===== config.mk =====
export PLATFORM = ihp-sg13g2
export DESIGN_NAME = addsub_bist_driver_flat
export DESIGN_NICKNAME = d
export VERILOG_FILES = /design/src/rtl/addsub_bist_driver_if.sv /design/src/rtl/addsub_bist_driver.sv /design/src/flat_wrapper.sv
export SDC_FILE = /design/constraint.sdc
export NUM_CORES = 1
export LEC_CHECK = 0
export BUFFER_PORTS_ARGS = -buffer_cell sg13g2_buf_2
export CAP_MARGIN = 20
export CORE_ASPECT_RATIO = 0.8
export CORE_UTILIZATION = 49
export DETAILED_ROUTE_END_ITERATION = 8
export PLACE_DENSITY = 0.71
export REMOVE_ABC_BUFFERS = 1
export SYNTH_ARGS = -nofsm -noshare
export SYNTH_HDL_FRONTEND = slang
export SYNTH_SLANG_ARGS = --single-unit

===== constraint.sdc =====
create_clock -name clk -period 2.2 [get_ports clk]
set_clock_uncertainty 0.2 [all_clocks]
set_input_delay 0.44 -clock clk [delete_from_list [all_inputs] [get_ports clk]]
set_output_delay 0.44 -clock clk [all_outputs]
set_load 0.01 [all_outputs]

===== src/rtl/addsub_bist_driver_if.sv =====
// rtl/addsub_bist_driver_if.sv - stimulus/response bus between the BIST driver and the adder under test
interface addsub_bist_driver_if #(
  parameter int WIDTH = 4
);
  logic [WIDTH-1:0] dut_a;
  logic [WIDTH-1:0] dut_b;
  logic             dut_sel;
  logic [WIDTH-1:0] dut_sum_diff;
  logic             dut_cbo;

  modport master (output dut_a, dut_b, dut_sel, input dut_sum_diff, dut_cbo);
  modport slave  (input dut_a, dut_b, dut_sel, output dut_sum_diff, dut_cbo);
endinterface


===== src/rtl/addsub_bist_driver.sv =====
// rtl/addsub_bist_driver.sv - exhaustive sweep driver and golden-model checker for the adder_subtractor
module addsub_bist_driver #(
  parameter int WIDTH             = 4,
  parameter int SETTLE_CYCLES     = 1,
  parameter bit CBO_SUB_IS_BORROW = 1'b1
) (
  input  logic                 clk,
  input  logic                 rst_n,
  input  logic                 start,
  output logic                 busy,
  output logic                 done,
  output logic                 pass,
  output logic [2*WIDTH+1:0]   err_count,
  output logic                 first_fail_valid,
  output logic [WIDTH-1:0]     first_fail_a,
  output logic [WIDTH-1:0]     first_fail_b,
  output logic                 first_fail_sel,
  addsub_bist_driver_if.master bus
);
  localparam int IW = 2*WIDTH+1;
  localparam int EW = 2*WIDTH+2;
  localparam logic [3:0] SETTLE_LAST = 4'(SETTLE_CYCLES - 1);

  typedef enum logic [1:0] {IDLE, APPLY, CHECK, DONE} state_t;

  state_t           state, state_next;
  logic [IW-1:0]    idx;
  logic [3:0]       settle_cnt;
  logic [WIDTH-1:0] cur_a, cur_b;
  logic             cur_sel;
  logic [WIDTH-1:0] exp_sum;
  logic             exp_cbo;
  logic             start_ok, last_vec, settle_end, mismatch;

  // The applied vector is the index itself, so dut_* are register outputs.
  assign cur_sel     = idx[IW-1];
  assign cur_a       = idx[2*WIDTH-1:WIDTH];
  assign cur_b       = idx[WIDTH-1:0];
  assign bus.dut_a   = cur_a;
  assign bus.dut_b   = cur_b;
  assign bus.dut_sel = cur_sel;

  assign start_ok   = start && ((state == IDLE) || (state == DONE));
  assign last_vec   = (idx == {IW{1'b1}});
  assign settle_end = (settle_cnt == SETTLE_LAST);

  always_comb begin
    exp_sum = '0;
    exp_cbo = 1'b0;
    if (cur_sel) begin
      {exp_cbo, exp_sum} = {1'b0, cur_a} + {1'b0, cur_b};
    end else begin
      exp_sum = cur_a - cur_b;
      exp_cbo = CBO_SUB_IS_BORROW ? (cur_a < cur_b) : (cur_a >= cur_b);
    end
  end

  assign mismatch = (state == CHECK) &&
                    ((bus.dut_sum_diff != exp_sum) || (bus.dut_cbo != exp_cbo));

  always_ff @(posedge clk or negedge rst_n) begin
    if (!rst_n) state <= IDLE;
    else        state <= state_next;
  end

  always_comb begin
    state_next = state;
    case (state)
      IDLE, DONE: if (start) state_next = (SETTLE_CYCLES > 0) ? APPLY : CHECK;
      APPLY:      if (settle_end) state_next = CHECK;
      CHECK: begin
        if (last_vec)               state_next = DONE;
        else if (SETTLE_CYCLES > 0) state_next = APPLY;
        else                        state_next = CHECK;
      end
      default:    state_next = IDLE;
    endcase
  end

  always_comb begin
    busy = (state == APPLY) || (state == CHECK);
    done = (state == DONE);
    pass = (state == DONE) && (err_count == '0);
  end

  always_ff @(posedge clk or negedge rst_n) begin
    if (!rst_n) begin
      idx              <= '0;
      settle_cnt       <= '0;
      err_count        <= '0;
      first_fail_valid <= 1'b0;
      first_fail_a     <= '0;
      first_fail_b     <= '0;
      first_fail_sel   <= 1'b0;
    end else if (start_ok) begin
      idx              <= '0;
      settle_cnt       <= '0;
      err_count        <= '0;
      first_fail_valid <= 1'b0;
      first_fail_a     <= '0;
      first_fail_b     <= '0;
      first_fail_sel   <= 1'b0;
    end else begin
      if (state == APPLY) begin
        settle_cnt <= settle_end ? 4'd0 : settle_cnt + 4'd1;
      end
      if (state == CHECK) begin
        // Hold the last vector on the final check; idx never wraps.
        if (!last_vec) idx <= idx + IW'(1);
        if (mismatch) begin
          if (err_count != {EW{1'b1}}) err_count <= err_count + EW'(1);
          if (!first_fail_valid) begin
            first_fail_valid <= 1'b1;
            first_fail_a     <= cur_a;
            first_fail_b     <= cur_b;
            first_fail_sel   <= cur_sel;
          end
        end
      end
    end
  end
endmodule


===== src/flat_wrapper.sv =====
// flat-port wrapper written by rule: the top's interface ports become plain ports
module addsub_bist_driver_flat 
#(
  parameter int WIDTH             = 4,
  parameter int SETTLE_CYCLES     = 1,
  parameter bit CBO_SUB_IS_BORROW = 1'b1
)
  (clk, rst_n, start, busy, done, pass, err_count, first_fail_valid, first_fail_a, first_fail_b, first_fail_sel, bus_dut_a, bus_dut_b, bus_dut_sel, bus_dut_sum_diff, bus_dut_cbo);
  addsub_bist_driver_if #(.WIDTH(WIDTH)) bus_i ();
  input  logic clk;
  input  logic rst_n;
  input  logic start;
  output logic busy;
  output logic done;
  output logic pass;
  output logic [2*WIDTH+1:0] err_count;
  output logic first_fail_valid;
  output logic [WIDTH-1:0] first_fail_a;
  output logic [WIDTH-1:0] first_fail_b;
  output logic first_fail_sel;
  output wire logic [$bits(bus_i.dut_a)-1:0] bus_dut_a;
  output wire logic [$bits(bus_i.dut_b)-1:0] bus_dut_b;
  output wire logic [$bits(bus_i.dut_sel)-1:0] bus_dut_sel;
  input wire logic [$bits(bus_i.dut_sum_diff)-1:0] bus_dut_sum_diff;
  input wire logic [$bits(bus_i.dut_cbo)-1:0] bus_dut_cbo;
  assign bus_dut_a = bus_i.dut_a;
  assign bus_dut_b = bus_i.dut_b;
  assign bus_dut_sel = bus_i.dut_sel;
  assign bus_i.dut_sum_diff = bus_dut_sum_diff;
  assign bus_i.dut_cbo = bus_dut_cbo;
  addsub_bist_driver #(.WIDTH(WIDTH), .SETTLE_CYCLES(SETTLE_CYCLES), .CBO_SUB_IS_BORROW(CBO_SUB_IS_BORROW)) u_core (.clk(clk), .rst_n(rst_n), .start(start), .busy(busy), .done(done), .pass(pass), .err_count(err_count), .first_fail_valid(first_fail_valid), .first_fail_a(first_fail_a), .first_fail_b(first_fail_b), .first_fail_sel(first_fail_sel), .bus(bus_i));
endmodule

==> results.json, run 1 <==
{
  "antenna_found_initial": 0,
  "worst_pin_slew_ns": 0.2718,
  "path_max_fanout": 8,
  "startpoint_type": "flip-flop",
  "die_h_um": 114.8,
  "clockBufferDepth": 2,
  "ios": 40,
  "area_growth_pct": 13.95,
  "io_buffer_count": 39,
  "ys_ff_latch": 35,
  "synthFlopType": "dfrbpq_1",
  "finalCritPeriodShare_pct": 92.08,
  "path_class": "flip-flop to flip-flop",
  "drtPass1Iterations": 4,
  "yosysTopAreaCell": "dfrbpq_1",
  "maxCapViolations": 0,
  "taps": 0,
  "numCtsBuffers": 9,
  "hold_slack_ns": 0.09368,
  "rsz0062_at_grt": "false",
  "via_per_inst": 5.810,
  "slowest_stage": "dfrbpq_1",
  "drt_first_iter_violations": 99,
  "syn_inst": 249,
  "fillCellCount": 427,
  "clkPwrFrac_pct": 22.8,
  "cts_sinks": 35,
  "p_seq_share_pct": 68.7,
  "power-per-cell-area_nw_per_um2": 305.3,
  "setup_viol": 0,
  "core_area_um2": 7512,
  "remaining_drc_errors": 0,
  "switchingPower_uw": 247.9,
  "final_cell_mix": "buf_2, dfrbpq_1, o21ai_1, buf_1, nor2_1",
  "clk_pin_slew_worst_paths_ns": 0.04,
  "min_period_ns": 2.026,
  "netlist_area_um2": 3903,
  "peakVddDrop_v": 0.002014,
  "crit_top_cell": "o21ai_1",
  "drv_fanout": 0,
  "synth_top_area_share_pct": 43.93,
  "initial_core_util_pct": 51.96,
  "grt.busiest_layer": "Metal2",
  "ant_nets": 0,
  "hp-class": "flip-flop to flip-flop",
  "antennaDiodeCount": 0,
  "crit_family": "compound AO/OA/AOI/OAI gates",
  "arrival_ns": 1.91,
  "grt_overflow": 0,
  "grt_max_degree": 9,
  "use_metal2_pct": 15.69,
  "switching_share_pct": 18.26,
  "h-tree-depth": 3,
  "syn_avg_cell_area_um2": 15.67,
  "end_kind": "flip-flop",
  "gp_congestion": 0.4557,
  "p_total_mw": 1.358,
  "drv_slew": 0,
  "die_w_um": 134.8,
  "nets": 320,
  "max_stage_delay_ns": 0.27,
  "synthDistinctLibCells": 30,
  "final_common_cell": "buf_2",
  "hold_violations": 0,
  "crit_buf_inv": 2,
  "wl_um": 7256,
  "grt_use_metal4_pct": 0.09416,
  "reg2reg_slack_ns": 0.17,
  "yosys_warnings": 1,
  "die_area_um2": 15480,
  "intPower_mw": 1.110,
  "crit_required_ns": 2.08,
  "grt_pass1_wl_um": 11770,
  "clock_latency_ns": 0.22,
  "grt_pass1_vias": 1954,
  "dr_total_vias": 1830,
  "path_cells": "buf_1 -> xor2_1 -> a221oi_1 -> o21ai_1 -> xnor2_1 -> or4_1 -> o21ai_1 -> buf_1 -> o21ai_1 -> a21oi_1",
  "outcome": "finished, final reports clean",
  "ys_seq_area_share_pct": 43.93,
  "cts-root-buf": "buf_4",
  "timing.slew.headroom_pct": 89.16,
  "gr-usage-metal3_pct": 11.73,
  "cts_tree": "done",
  "wl_per_cell_um": 23.03,
  "cts_resized": 0,
  "fmax_mhz": 493.7,
  "leakagePower_nw": 209.9,
  "layout-drive-gt1-share_pct": 16.19,
  "num_rows": 20,
  "dp_hpwl_um": 5639,
  "yosys-top-cells-area": "dfrbpq_1, o21ai_1, mux2_1",
  "combPwrFrac_pct": 8.5,
  "grtUsageTotal_pct": 6.759
}
## through the flow
stage / util, % / TNS, ns / cells / setup slack, ns / instance area, um2
CTS: 59.08 / 0 / 314 / 0.1886 / 4438
floorplan: - / -1.873 / 237 / -0.2090 / 3745
global route: 59.20 / 0 / 315 / 0.002307 / 4447
finish: 59.20 / 0 / 315 / 0.1743 / 4447
global placement: 56.98 / 0 / 300 / 0.2322 / 4280
detailed placement: 56.98 / 0 / 300 / 0.1675 / 4280
## cell type report
class                      count  area, um2  share of cell area, %
clock inverter                 5      27.22                 0.6120
clock buffer                   9      130.6                  2.938
timing repair buffer          64      544.3                  12.24
multi-input combinational    192       1976                  44.43
sequential                    35       1715                  38.56
inverter                      10      54.43                  1.224
## path summary, 6_finish.rpt
path                                      startpoint                    to  depth (start not counted)
worst min register to register  u_core.settle_cnt[3]  u_core.settle_cnt[3]                          1
worst max-delay path                   u_core.idx[5]   u_core.err_count[7]                         10
worst min-delay path            u_core.settle_cnt[3]  u_core.settle_cnt[3]                          1
worst max register to register         u_core.idx[5]   u_core.err_count[7]                         10
max in group asynchronous                      rst_n         u_core.idx[7]                          3
min in group asynchronous                      rst_n  u_core.settle_cnt[1]                          1
## worst register-to-register path: stages, from the launching register on
cell	delay [ns]
dfrbpq_1	0.27
buf_1	0.17
xor2_1	0.13
a221oi_1	0.08
o21ai_1	0.16
xnor2_1	0.11
or4_1	0.22
o21ai_1	0.17
buf_1	0.20
o21ai_1	0.10
a21oi_1	0.10
## logic make-up (layout without fill, tap and decap cells)
logic type      count (synthesis)  after routing  synth area share, %
simple gates                  113            113                26.45
compound gates                 52             52                13.29
flops                          35             35                43.93
buf+inv                        22             88                5.439
xor+xnor                       18             18                6.695
mux                             9              9                4.184
## Yosys cell counts (all sizes together) (10+ instances only)
cell	number
a21oi	11
buf	12
nand2b	12
dfrbpq	35
inv	10
and2	17
o21ai	29
nor2	19
nand2	14
nor3	11
nand3	10
## layer usage
layer | up-vias | routed length, um
Metal5 | - | 0
Metal1 | 1021 | -
Metal3 | 21 | 3365
Metal2 | 788 | 3796
Metal4 | 0 | 94
## sequential cells by signal (all words and copies together), names as in the netlist
signal	cells
u_core.err_count	10
u_core.first_fail_a	4
u_core.state	2
u_core.idx	9
u_core.settle_cnt	4
u_core.first_fail_sel	1
u_core.first_fail_valid	1
u_core.first_fail_b	4
## power groups by stage
stage                     clock [mW]  sequential (mW)  combinational (mW)
after detailed placement           0            0.942               0.118
after global placement             0            0.943               0.116
after global routing           0.346            0.940               0.129
final                          0.309            0.933               0.116
after CTS                      0.317            0.933               0.118
after floorplan                    0            0.943              0.0528
## repair_timing
item | CTS | global route
setup buffers | 0 | 1
setup endpoints to repair | 0 | 10
hold buffers | 0 | 0
Power figures use the tool's default switching activity.
==> run 2, diff against run 1 <==
--- a/config.mk
+++ b/config.mk
@@ -6,11 +6,11 @@
 export NUM_CORES = 1
 export LEC_CHECK = 0
 export BUFFER_PORTS_ARGS = -buffer_cell sg13g2_buf_2
-export CAP_MARGIN = 20
 export CORE_ASPECT_RATIO = 0.8
 export CORE_UTILIZATION = 49
 export DETAILED_ROUTE_END_ITERATION = 8
-export PLACE_DENSITY = 0.71
+export PLACE_DENSITY = 0.72
+export RECOVER_POWER = 100
 export REMOVE_ABC_BUFFERS = 1
 export SYNTH_ARGS = -nofsm -noshare
 export SYNTH_HDL_FRONTEND = slang
==> run 2 against run 1 <==
Against the previous run: critical path depth unchanged; largest power group unchanged; via count increased by 4.6%; critical path type unchanged; sequential share of layout area up 0.51 points; die area is the same; largest cell class unchanged.
==> results.json, run 2 (synthesized netlist as in run 1, its figures left out) <==
{
  "grt_max_degree": 9,
  "dr_total_vias": 1915,
  "clk_pin_slew_worst_paths_ns": 0.04,
  "finalCritPeriodShare_pct": 89.24,
  "drtPass1Iterations": 4,
  "leakagePower_nw": 211.3,
  "drt_first_iter_violations": 123,
  "min_period_ns": 1.963,
  "largest_reg_flops": 10,
  "clock_latency_ns": 0.23,
  "path_max_fanout": 8,
  "die_w_um": 134.8,
  "hold_violations": 0,
  "ios": 40,
  "regMostFlops": "u_core.err_count",
  "r2r_start": "u_core.idx[1]",
  "hp-class": "flip-flop to flip-flop",
  "cts_sinks": 35,
  "worst_pin_slew_ns": 0.2832,
  "grt_pass1_wl_um": 11610,
  "hp-start": "u_core.settle_cnt[3]",
  "slowest_stage": "dfrbpq_1",
  "via_per_inst": 6.060,
  "final_cell_mix": "buf_1, dfrbpq_1, o21ai_1, nor2_1, and2_1",
  "cts_tree": "done",
  "wl_um": 7162,
  "end_kind": "flip-flop",
  "gp_congestion": 0.4667,
  "grtUsageTotal_pct": 6.752,
  "maxCapViolations": 0,
  "die_area_um2": 15480,
  "power-per-cell-area_nw_per_um2": 307.8,
  "crit_top_cell": "o21ai_1",
  "p_total_mw": 1.351,
  "initial_core_util_pct": 51.96,
  "setup.worst_path.start": "u_core.idx[1]",
  "setup_viol": 0,
  "die_h_um": 114.8,
  "core_area_um2": 7512,
  "numCtsBuffers": 9,
  "path_cells": "a22oi_1 -> o21ai_1 -> a21oi_1 -> o21ai_1 -> nand4_1 -> o21ai_1 -> buf_1 -> buf_2 -> nor4_1 -> a221oi_1",
  "layout-drive-gt1-share_pct": 5.696,
  "dp_hpwl_um": 5573,
  "io_buffer_count": 39,
  "timing.slew.headroom_pct": 88.71,
  "max_stage_delay_ns": 0.27,
  "setup_tns_ns": 0,
  "num_rows": 20,
  "wl_per_cell_um": 22.66,
  "peakVddDrop_v": 0.006131,
  "cts-root-buf": "buf_4",
  "crit_required_ns": 2.09,
  "grt_pass1_vias": 1941,
  "hold_buffers": 0,
  "grt_overflow": 0,
  "remaining_drc_errors": 0,
  "final_common_cell": "buf_1",
  "area_growth_pct": 12.46,
  "drv_fanout": 0,
  "hold_slack_ns": 0.09495,
  "path_class": "flip-flop to flip-flop",
  "nets": 321,
  "fmax_mhz": 509.4,
  "setup_slack_ns": 0.2368,
  "antennaDiodeCount": 0,
  "outcome": "finished, final reports clean",
  "taps": 0,
  "startpoint_type": "flip-flop",
  "post-place-ws_ns": 0.1150,
  "top_regs": "u_core.err_count (10), u_core.idx (9)",
  "drv_slew": 0,
  "antenna_found_initial": 0,
  "arrival_ns": 1.85,
  "clockBufferDepth": 2,
  "h-tree-depth": 3,
  "ant_nets": 0,
  "rsz0062_at_grt": "false"
}
-- run 2: final cells by class --
cell class,count,area [um2]
clock buffer,9,130.6
clock inverter,5,27.22
fill,428,3123
inverter,10,54.43
multi-input combinational,192,1976
sequential,35,1715
timing repair buffer,65,486.3
-- run 2: worst paths after layout --
kind,end,slack [ns],depth (start not counted)
max in group asynchronous,u_core.first_fail_sel,0.93,3
min in group asynchronous,u_core.idx[0],0.31,1
worst min register to register,u_core.settle_cnt[3],0.09,1
worst max-delay path,u_core.err_count[8],0.24,10
worst max register to register,u_core.err_count[8],0.24,10
worst min-delay path,u_core.settle_cnt[3],0.09,1
-- run 2: critical path: cells and delay by family (launching register included) --
| kind | cells | cell delay [ns] |
|---|---|---|
| flops | 1 | 0.27 |
| buf+inv | 2 | 0.30 |
| simple gates | 2 | 0.23 |
| compound gates | 6 | 0.81 |
-- run 2: what timing repair did --
action,4_1_cts,5_1_grt
gates resized for setup,0,2
setup buffers,0,1
hold endpoints to repair,0,0
endpoints found under the setup margin,0,4
-- run 2: metal layers --
metal / global-route usage, % / wire, um / vias up
Metal5: 0 / 0 / -
Metal1: - / - / 1025
Metal3: 11.06 / 3316 / 23
Metal2: 16.67 / 3716 / 867
Metal4: 0 / 128 / 0
-- run 2: metrics by stage --
| stage | area (um2) | cells | utilization [%] |
|---|---|---|---|
| after detailed placement | 4282 | 301 | 57.00 |
| after CTS | 4440 | 315 | 59.11 |
| after floorplan | 3745 | 237 | - |
| final | 4389 | 316 | 58.43 |
| after global placement | 4282 | 301 | 57.00 |
| after global routing | 4389 | 316 | 58.43 |
-- run 2: report_power, final --
group	switching, mW	internal (mW)
combinational	0.0601	0.0487
sequential	0.0379	0.895
clock	0.152	0.156
==> run 3, diff against run 2 <==
--- a/config.mk
+++ b/config.mk
@@ -5,9 +5,12 @@
 export SDC_FILE = /design/constraint.sdc
 export NUM_CORES = 1
 export LEC_CHECK = 0
+export ABC_CLOCK_PERIOD_IN_PS = 2200
 export BUFFER_PORTS_ARGS = -buffer_cell sg13g2_buf_2
 export CORE_ASPECT_RATIO = 0.8
+export CORE_MARGIN = 20
 export CORE_UTILIZATION = 49
+export CTS_BUF_LIST = sg13g2_buf_16
 export DETAILED_ROUTE_END_ITERATION = 8
 export PLACE_DENSITY = 0.72
 export RECOVER_POWER = 100
==> run 3 against run 2 <==
Against the previous run: worst hold slack worse by 0.0014 ns; highest routed layer unchanged; count of clock-buffer cells in the layout is the same; non-clock buffer count shrank 3; die area grew 8.2%; flip-flop and latch count unchanged; critical path type unchanged; critical path depth grew 1; design area up 6.0%; cell count is 0.95% lower; utilization is 3.5 points higher; largest cell class unchanged.
==> results.json, run 3 (synthesized netlist as in run 1, its figures left out) <==
{
  "outcome": "finished, final reports clean",
  "grt_max_degree": 9,
  "num_rows": 20,
  "top_regs": "u_core.err_count (10), u_core.idx (9)",
  "arrival_ns": 1.85,
  "hold_depth": 1,
  "hold_slack_ns": 0.09350,
  "numCtsBuffers": 9,
  "antenna_found_initial": 0,
  "wl_um": 7304,
  "layout.area.seq_um2": 1715,
  "rsz0062_at_grt": "false",
  "fillCellCount": 410,
  "grt_pass1_vias": 1909,
  "h-tree-depth": 3,
  "leakagePower_nw": 203.6,
  "ios": 40,
  "via_per_inst": 5.837,
  "end_kind": "flip-flop",
  "taps": 0,
  "hp-class": "flip-flop to flip-flop",
  "wl_per_cell_um": 23.34,
  "dp_hpwl_um": 5647,
  "finalCritPeriodShare_pct": 91.78,
  "clock_latency_ns": 0.16,
  "grt_overflow": 0,
  "die_area_um2": 16750,
  "grt_pass1_wl_um": 11870,
  "path_max_fanout": 8,
  "die_w_um": 139.8,
  "final_common_cell": "buf_1",
  "path_class": "flip-flop to flip-flop",
  "power-per-cell-area_nw_per_um2": 401.9,
  "drv_fanout": 0,
  "clockBufferDepth": 2,
  "regMostFlops": "u_core.err_count",
  "die_h_um": 119.8,
  "io_buffer_count": 39,
  "cts_sinks": 35,
  "crit_required_ns": 2.03,
  "p_total_mw": 1.869,
  "timing.slew.headroom_pct": 88.63,
  "cts-root-buf": "buf_16",
  "multi_input_area_um2": 1976,
  "reg2regPathDepth": 11,
  "drt_first_iter_violations": 74,
  "worst_pin_slew_ns": 0.2852,
  "drv_slew": 0,
  "maxCapViolations": 0,
  "nets": 318,
  "post-cts-setup-buffer-count": 0,
  "fmax_mhz": 495.3,
  "reg2reg_slack_ns": 0.18,
  "cts_tree": "done",
  "core_area_um2": 7512,
  "layout-drive-gt1-share_pct": 6.709,
  "peakVddDrop_v": 0.004715,
  "remaining_drc_errors": 0,
  "final_cell_mix": "buf_1, dfrbpq_1, o21ai_1, nor2_1, and2_1",
  "grtUsageTotal_pct": 6.389,
  "startpoint_type": "flip-flop",
  "area_growth_pct": 19.15,
  "setup_viol": 0,
  "drtPass1Iterations": 4,
  "antennaDiodeCount": 0,
  "gp_congestion": 0.4952,
  "dr_total_vias": 1827,
  "largest_reg_flops": 10,
  "hold_violations": 0,
  "ant_nets": 0,
  "initial_core_util_pct": 51.96,
  "clk_pin_slew_worst_paths_ns": 0.02,
  "min_period_ns": 2.019
}
## run 3: changes by cell type in the layout (fill, tap and decap cells not counted)
cell / change
buf_1: -6
buf_16: +9
buf_2: +3
buf_4: -9
## run 3: metal layers
layer   track usage (%)  routed length (um)  vias up
Metal3            11.28                3499       19
Metal4                0                  70        0
Metal2            14.69                3734      792
Metal1                -                   -     1016
Metal5                0                   0        -
## run 3: what timing repair did
| action | in CTS | in global routing |
|---|---|---|
| endpoints found under the setup margin | 0 | 9 |
| hold endpoints to repair | 0 | 0 |
| resized for setup | 0 | 3 |
| hold buffers | 0 | 0 |
## run 3: worst max-delay path, stage by stage, from the launching register on
cell and delay (ns):
dfrbpq_1 0.27, buf_2 0.16, xor2_1 0.12, a221oi_1 0.09, o21ai_1 0.14, xnor2_1 0.10, or4_1 0.21, o21ai_1 0.13
buf_1 0.16, buf_2 0.15, o21ai_1 0.08, a21oi_1 0.08
## run 3: path summary, 6_finish.rpt
check,endpoint,startpoint
worst max-delay path,u_core.err_count[0],u_core.idx[5]
worst min-delay path,u_core.settle_cnt[3],u_core.settle_cnt[3]
worst max register to register,u_core.err_count[0],u_core.idx[5]
worst min register to register,u_core.settle_cnt[3],u_core.settle_cnt[3]
max in group asynchronous,u_core.first_fail_valid,rst_n
min in group asynchronous,u_core.err_count[6],rst_n
## run 3: power by group
part / internal (mW) / switching [mW]
clock: 0.600 / 0.223
sequential: 0.899 / 0.0380
combinational: 0.0490 / 0.0599
total: 1.55 / 0.321
## run 3: layout make-up
| type | count | share of cell area (%) |
|---|---|---|
| Clock buffer | 9 | 8.779 |
| Clock inverter | 5 | 0.5853 |
| Inverter | 10 | 1.171 |
| Multi-Input combinational cell | 192 | 42.49 |
| Sequential cell | 35 | 36.87 |
| Timing Repair Buffer | 62 | 10.11 |
## run 3: through the flow
stage	setup slack, ns	setup TNS (ns)	utilization, %	instance area [um2]	instances
2_1_floorplan	-0.2090	-1.873	-	3745	237
3_3_place_gp	0.1448	0	56.81	4267	299
3_5_place_dp	0.1069	0	56.81	4267	299
4_1_cts	0.1010	0	62.61	4703	313
5_1_grt	0.009283	0	61.91	4650	313
6_report	0.1809	0	61.91	4650	313
